**src/rtl/zkbd_pkg.sv**
```systemverilog
// zkbd_pkg: shared defaults and mouse-port select encodings for zkbdmus_gen.
//   NCOLS_DEF/NJOY_DEF/KJW_DEF/STICKY_DEF - parameter defaults
//   msel_e / msel_decode                  - which mouse register zah selects
package zkbd_pkg;
  localparam int NCOLS_DEF  = 5;
  localparam int NJOY_DEF   = 1;
  localparam int KJW_DEF    = 5;
  localparam bit STICKY_DEF = 1'b1;

  localparam logic [2:0] MUSBTN_RST = 3'b111;

  typedef enum logic [1:0] {
    MSEL_BTN = 2'd0,  // {wheel, 1, buttons}
    MSEL_X   = 2'd1,
    MSEL_Y   = 2'd2
  } msel_e;

  // zah[0]=0 -> buttons/wheel; else zah[2] picks X (0) or Y (1).
  function automatic msel_e msel_decode(input logic z0, input logic z2);
    if (!z0)      return MSEL_BTN;
    else if (!z2) return MSEL_X;
    else          return MSEL_Y;
  endfunction
endpackage

```
**src/rtl/zmus_acc.sv**
```systemverilog
// zmus_acc: W-bit load/accumulate register.
//   i_clk, i_rst_n : clock, async active-low reset (clears to 0)
//   i_stb          : update strobe
//   i_rel          : 0 = load i_din, 1 = add i_din modulo 2^W
//   i_din / o_q    : data in / register value
module zmus_acc #(
  parameter int W = 8
) (
  input  logic         i_clk,
  input  logic         i_rst_n,
  input  logic         i_stb,
  input  logic         i_rel,
  input  logic [W-1:0] i_din,
  output logic [W-1:0] o_q
);
  logic [W-1:0] r_q;

  always_ff @(posedge i_clk or negedge i_rst_n) begin
    if (!i_rst_n)   r_q <= '0;
    else if (i_stb) r_q <= i_rel ? (r_q + i_din) : i_din;
  end

  assign o_q = r_q;
endmodule

```
**src/rtl/zkbdmus_gen.sv**
```systemverilog
// zkbdmus_gen: keyboard matrix / mouse / joystick port generator.
//   fclk, rst_n            : clock, async active-low reset
//   kbd_in/_sel/_stb       : write one column byte into the shadow frame
//   kbd_commit             : publish shadow frame to the live matrix
//   kbd_rd                 : keyboard port read; clears sticky rows selected by zah
//   mus_*                  : mouse X/Y/buttons/wheel loads (absolute or relative)
//   kj_stb, kj_sel         : joystick channel load from mus_in
//   zah                    : Z80 address high byte (active-low row select)
//   kbd_data, mus_data     : combinational port data
//   kj_data                : joystick channels, channel n at [n*KJW +: KJW]
module zkbdmus_gen
  import zkbd_pkg::*;
#(
  parameter int NCOLS  = NCOLS_DEF,
  parameter int NJOY   = NJOY_DEF,
  parameter int KJW    = KJW_DEF,
  parameter bit STICKY = STICKY_DEF
) (
  input  logic                 fclk,
  input  logic                 rst_n,
  input  logic [7:0]           kbd_in,
  input  logic [2:0]           kbd_in_sel,
  input  logic                 kbd_stb,
  input  logic                 kbd_commit,
  input  logic                 kbd_rd,
  input  logic [7:0]           mus_in,
  input  logic                 mus_xstb,
  input  logic                 mus_ystb,
  input  logic                 mus_btnstb,
  input  logic                 mus_rel,
  input  logic                 kj_stb,
  input  logic [1:0]           kj_sel,
  input  logic [7:0]           zah,
  output logic [NCOLS-1:0]     kbd_data,
  output logic [7:0]           mus_data,
  output logic [NJOY*KJW-1:0]  kj_data
);

  // ---------------- keyboard ----------------
  // Byte b holds rows 0..7 of output column NCOLS-1-b. Selects >= NCOLS
  // match no byte and are dropped naturally.
  for (genvar b = 0; b < NCOLS; b++) begin : g_col
    logic [7:0] r_shadow, r_live;
    logic [7:0] w_shadow_nxt, w_eff;

    // Commit in the same cycle as a write sees the new byte.
    assign w_shadow_nxt = (kbd_stb && kbd_in_sel == 3'(b)) ? kbd_in : r_shadow;

    always_ff @(posedge fclk or negedge rst_n) begin
      if (!rst_n) begin
        r_shadow <= '0;
        r_live   <= '0;
      end else begin
        r_shadow <= w_shadow_nxt;
        if (kbd_commit) r_live <= w_shadow_nxt;
      end
    end

    if (STICKY) begin : g_sticky
      logic [7:0] r_sticky, w_set, w_clr;
      assign w_set = kbd_commit ? w_shadow_nxt : 8'h00;
      assign w_clr = kbd_rd ? ~zah : 8'h00;
      // Set beats clear so a press landing on a read is not lost.
      always_ff @(posedge fclk or negedge rst_n) begin
        if (!rst_n) r_sticky <= '0;
        else        r_sticky <= (r_sticky & ~w_clr) | w_set;
      end
      assign w_eff = r_live | r_sticky;
    end else begin : g_plain
      assign w_eff = r_live;
    end

    // Column low if any selected row (zah bit 0) has the key pressed.
    assign kbd_data[NCOLS-1-b] = &(zah | ~w_eff);
  end

  // ---------------- mouse ----------------
  logic [7:0] w_musx, w_musy;
  logic [3:0] w_wheel;
  logic [2:0] r_musbtn;

  zmus_acc #(.W(8)) u_musx (
    .i_clk(fclk), .i_rst_n(rst_n), .i_stb(mus_xstb), .i_rel(mus_rel),
    .i_din(mus_in), .o_q(w_musx)
  );

  zmus_acc #(.W(8)) u_musy (
    .i_clk(fclk), .i_rst_n(rst_n), .i_stb(mus_ystb), .i_rel(mus_rel),
    .i_din(mus_in), .o_q(w_musy)
  );

  zmus_acc #(.W(4)) u_wheel (
    .i_clk(fclk), .i_rst_n(rst_n), .i_stb(mus_btnstb), .i_rel(mus_rel),
    .i_din(mus_in[7:4]), .o_q(w_wheel)
  );

  always_ff @(posedge fclk or negedge rst_n) begin
    if (!rst_n)          r_musbtn <= MUSBTN_RST;
    else if (mus_btnstb) r_musbtn <= mus_in[2:0];
  end

  always_comb begin
    case (msel_decode(zah[0], zah[2]))
      MSEL_BTN: mus_data = {w_wheel, 1'b1, r_musbtn};
      MSEL_X:   mus_data = w_musx;
      default:  mus_data = w_musy;
    endcase
  end

  // ---------------- joystick ----------------
  for (genvar n = 0; n < NJOY; n++) begin : g_kj
    logic [KJW-1:0] r_ch;
    always_ff @(posedge fclk or negedge rst_n) begin
      if (!rst_n)                          r_ch <= '0;
      else if (kj_stb && kj_sel == 2'(n))  r_ch <= mus_in[KJW-1:0];
    end
    assign kj_data[n*KJW +: KJW] = r_ch;
  end

endmodule

```
**config.mk**
```make
export PLATFORM = ihp-sg13g2
export DESIGN_NAME = zkbdmus_gen
export DESIGN_NICKNAME = d
export VERILOG_FILES = /design/src/rtl/zkbd_pkg.sv /design/src/rtl/zmus_acc.sv /design/src/rtl/zkbdmus_gen.sv
export SDC_FILE = /design/constraint.sdc
export NUM_CORES = 1
export LEC_CHECK = 0
export BUFFER_PORTS_ARGS = -buffer_cell sg13g2_buf_4
export CAP_MARGIN = 20
export CORE_AREA = 24 24 237 240
export CTS_BUF_LIST = sg13g2_buf_16
export CTS_CLUSTER_DIAMETER = 50
export DETAILED_ROUTE_END_ITERATION = 10
export DIE_AREA = 0 0 261 264
export HOLD_SLACK_MARGIN = 0.05
export PLACE_DENSITY_LB_ADDON = 0.2
export SETUP_SLACK_MARGIN = 0.3
export SLEW_MARGIN = 20
export SYNTH_ARGS = -nofsm -noshare
export SYNTH_HDL_FRONTEND = slang
export SYNTH_SLANG_ARGS = --single-unit
```
**constraint.sdc**
```tcl
create_clock -name fclk -period 3.65 [get_ports fclk]
set_input_delay 0.5475 -clock fclk [delete_from_list [all_inputs] [get_ports fclk]]
set_output_delay 0.5475 -clock fclk [all_outputs]
set_load 0.02 [all_outputs]
```
After elaboration in Yosys (flattened, before gate mapping)
Index checks and enable logic that the tools add are counted.
{"block": "totals", "mem_bits_rw": 0, "n_memories": 0, "elab_cells": 86, "out_inout_bits": 18, "mem_bits_ro": 0, "regBits": 148, "latch_bits": 0}
{"block": "op_classes", "shifts": 0, "mul": 0, "n_addsub": 3, "eq_ne": 5, "n_div": 0, "bitwise": 27, "muxes": 17, "magnitude_cmp": 0, "n_reduce_logical": 14}
{"operator": "OR 8 bit", "n": 15}
{"operator": "two-way mux 8 bit", "n": 13}
{"operator": "inverter 8 bit", "n": 7}
{"operator": "bitwise AND 8 bit", "n": 5}
{"operator": "AND reduction 8 bit", "n": 5}
{"operator": "adder 8 bit", "n": 2}
{"operator": "case mux 8 bit (2 select lines)", "n": 1}
{"operator": "== test 3 x 2 -> 1 bit (second input constant)", "n": 2}
{"operator": "logical AND 1 bit", "n": 6}
{"operator": "adder 4 bit", "n": 1}
{"operator": "logical NOT 2 bit", "n": 2}
{"operator": "two-way mux 2 bit", "n": 2}
{"operator": "two-way mux 4 bit", "n": 1}
{"operator": "== test 3 x 1 -> 1 bit (second input constant)", "n": 1}
{"operator": "== test 3 bit (second input constant)", "n": 1}
{"operator": "logical NOT 3 bit", "n": 1}
{"operator": "== test 2 x 1 -> 1 bit (second input constant)", "n": 1}

Depth between registers and ports, before layout
{"block": "logic_depth", "word_depth": 5, "mapped_depth": 9}

Cells and area by module
From an unflattened synthesis, not the netlist that was laid out.
{"block": "hier_totals", "cells_unflattened": 955, "hier_area_um2": 15601.0}
{"mod": "zkbdmus_gen", "cells_per_inst": 639, "seq_area_each_um2": 6270.6, "instances": 1, "area_per_inst_um2": 11703.9}
{"mod": "zmus_acc (u_musx ...)", "cells_per_inst": 135, "seq_area_each_um2": 391.9, "instances": 2, "area_per_inst_um2": 1661.8}
{"mod": "zmus_acc (u_wheel)", "cells_per_inst": 46, "seq_area_each_um2": 196.0, "instances": 1, "area_per_inst_um2": 573.4}

Least setup slack after synthesis
OpenSTA, ideal clock, no wires.
{"block": "synth_timing", "path_kind": "input to output", "startpoint": "input zah[0]", "endpoint": "output kbd_data[1]", "path_buffers": 2, "required_ps": 3102, "arrival_time_ps": 1231, "cell_stages": 6, "setup_slack_ps": 1871, "path_cell_list": "buf_1 > inv_1 > buf_1 > o21ai_1 > nand4_1 > nor2_1"}
{"block": "synth_between", "elab_chain_cells": 2}
{"item": "from (decl)", "line_no": "zkbdmus_gen.sv:33", "source": "input logic [7:0] zah,"}
{"item": "OR 8 bit", "line_no": "zkbdmus_gen.sv:74", "source": "assign kbd_data[NCOLS-1-b] = &(zah | ~w_eff);"}
{"item": "AND reduction 8 bit", "line_no": "zkbdmus_gen.sv:74"}
{"item": "to (decl)", "line_no": "zkbdmus_gen.sv:34", "source": "output logic [NCOLS-1:0] kbd_data,"}
No other way between the ends.

Final worst setup path
Ends and elaborated chain as after synthesis.

==> metrics.md <==
| Metric | Value |
|---|---|
| Synth top area cells | `dfrbpq_1 (54%), mux2_1 (13%), o21ai_1 (5.2%)` |
| Tap Count | `0` |
| Worst slew pin tran | `roughly 0.74 ns` |
| Clock skew | `between 0.006 and 0.007 ns` |
| Post-Route WL | `about 27,000 um` |
| Rel. slew slack | `between 70 and 80%` |
| Worst slack, placed | `1.60 ns` |
| Syn Inst Count | `about 700` |
| Delay-heaviest family, CP | `buffers and inverters` |
| Seq/Total Area, Yosys | `between 50 and 60%` |
| Clock tree buffer depth | `3` |
| Peak VDD IR | `0.00597 V` |
| Starting DRT DRC Count | `230` |
| GPL Wtd Cong | `between 0.4 and 0.5` |
| Die Width | `about 260 um` |
| Hold Path Class | `flop to flop` |
| Antenna diodes | `0` |
| Min Tclk post-route | `about 2.0 ns` |
| Wirelength per Cell | `31.4 um` |
| Startpoint types | `primary input` |
| # setup viols final | `0` |
| Initial antenna violation count | `0` |
| First-pass GRT wire length | `40,900 um` |
| Worst hold margin | `approximately 0.30 ns` |
| Vias in the first global route | `~6,000` |
| Nature of the critical path endpoint | `primary output` |
| Commonest cells in the netlist | `dfrbpq_1 (148), mux2_1 (95), o21ai_1 (77), inv_1 (67), a22oi_1 (48)` |
| Synth top area share | `a little over half` |
| Dominant cell type by area after synthesis | `dfrbpq_1` |
| DRT Pass-1 Iters | `4` |
| Total gr overflow | `0` |
| Clock Latency Late Sink | `between 0.2 and 0.3 ns` |
| Critical-path cell list | `buf_4, inv_1, buf_1, o21ai_1, nand4_1, nor2_1, buf_4` |
| Lkg Pwr | `approximately 1900 nW` |
| Initial Util | `between 20% and 30%` |
| Syn_area_per_cell | `18.6 sq um` |
| H-Tree Depth | `5` |
| WP buf/inv | `4` |
| Arrival @ worst endpoint | `between 1 and 1.5 ns` |
| Slowest cell on crit path | `nor2_1` |
| Hold buffers post-CTS | `0` |
| Die Ht | `264 um` |
| Nets | `878` |
| Clock transition at path regs | `approximately 0.020 ns` |
| Largest net degree at the start of global routing | `17` |
| Core Footprint | `roughly 45,000 sq um` |
| Pwr/cell area | `between 300 and 400 nW/um^2` |
| Setup TNS | `0 ns` |
| CTS Buf Count | `49` |
| Root buf cell | `buf_16` |
| Slew Limit Fails | `0` |
| #FFs+latches synth | `~150` |
| YS warnings | `1` |
| Synth cell types | `32` |
| Mapped Nets | `760` |
| Top-count cell post-synth | `dfrbpq_1` |
| Post-CTS sizing | `0` |
| Die area | `a little under 70,000 sq um` |
| Netlist Area Pre-Place | `13,400 sq um` |
| CTS tree | `done` |
| Via density | `6.42` |
| Area grow syn2layout | `22.1%` |
| Final ANT Viol Nets | `0` |
| Final hold violations | `0` |
| Max Fclk | `between 0.4 and 0.5 GHz` |
| # DRC | `0` |
| Crit-path max cell delay | `~0.19 ns` |
| Most used cell, CP | `buf_4` |
| Post-CTS Setup Repair Bufs | `0` |
| Setup CP Type | `primary input to primary output` |
| IO Port Bufs | `56` |
| Max-fanout violation count | `1` |
| Worst EP required | `roughly 3.1 ns` |
| Final worst setup slack | `about 1.6 ns` |
| Fraction of layout instances using a drive strength above 1 | `about 14%` |
| Hpwl dp | `just under 20,000 um` |
| Num Clock Sinks | `approximately 150` |
| Max-cap violations | `0` |
| RSZ-0062 raised after global routing | `false` |
| Top FF cell, synth | `dfrbpq_1` |
| Status | `finished, violations left` |
| Crit Path Max Fanout | `7` |
| Fin crit share | `a little under three fifths` |
| Via count | `around 5,400` |
| Num ports | `57` |
| Failing checks | `fanout limit` |
| Total Routing Usage GR | `between 5 and 6%` |
| Number of core rows | `between 50 and 60` |
flip-flops by register name, summed over array words and instances (netlist names):
signal / cells
g_col.r_shadow: 40
g_col.r_live: 40
g_col.g_sticky.r_sticky: 40
r_musbtn: 3
kj_data: 5
u_musx.o_q: 8
u_wheel.o_q: 4
u_musy.o_q: 8
cells in the final DEF (no fill, tap or decap), types with 4 or more instances in the layout:
master,instances
nand3_1,16
nor2b_1,5
buf_1,63
nor2_1,30
nor2_2,6
nand2_1,45
nand3b_1,11
o21ai_1,77
nor3_1,13
a22oi_1,48
a221oi_1,13
buf_4,56
and2_1,12
dfrbpq_1,148
or3_1,4
or2_1,4
inv_1,79
mux2_1,95
buf_16,49
a21oi_1,43
nand2b_1,8
a21o_2,4
nand4_1,10
final timing paths:
path / endpoint / slack [ns] / startpoint / depth (start not counted)
setup / recovery: kbd_data[1] / 1.63 / zah[0] / 7
min in group asynchronous: g_col[1].g_sticky.r_sticky[4] / 0.48 / rst_n / 1
hold reg to reg: r_musbtn[2] / 0.30 / r_musbtn[2] / 2
hold / removal: r_musbtn[2] / 0.30 / r_musbtn[2] / 2
max in group asynchronous: g_col[1].g_sticky.r_sticky[6] / 2.35 / rst_n / 5
setup reg to reg: u_musx.o_q[7] / 2.21 / u_musx.o_q[1] / 7
report_power, final:
group,total [mW],internal (mW),switching [mW]
clock,2.63,1.95,0.679
sequential,2.83,2.68,0.149
combinational,0.741,0.364,0.377
total,6.20,5.00,1.20
tightest hold or removal path, stage by stage, from the launching register on:
cell and delay (ns):
dfrbpq_1 0.17, nor2_1 0.06, a21oi_1 0.04
per-layer routing:
metal   global-route usage [%]  wire length, um  up-vias
Metal5                       0                0        -
Metal4                       0              236        0
Metal3                    8.92            12800       46
Metal2                    12.1            13600     2510
Metal1                       -                -     2893
per-stage QoR:
step	total power, mW	instance area, sq um	utilization, %	std cells
finish	6.20	16300	36.3	849
floorplan	3.39	13400	-	721
global route	6.43	16300	36.3	849
CTS	6.24	16300	36.3	849
detailed placement	3.59	14000	31.2	788
global placement	3.59	14000	31.2	788
layout make-up:
cell class	instances	area (sq um)
fill	2829	28700
sequential	148	7250
multi-input combinational	454	5150
clock buffer	49	2220
timing repair buffer	119	1270
inverter	67	365
clock inverter	12	65.3
cell families (layout without fill, tap and decap cells):
kind of cell    count (synthesis)  after routing  share of synthesized area (%)
compound gates                187            187                           14.1
simple gates                  169            169                           11.2
buf+inv                       119            247                           7.27
xor+xnor                        2              2                          0.217
mux                            96             96                           13.0
flops                         148            148                           54.2
(Power assumes the default switching activity.)
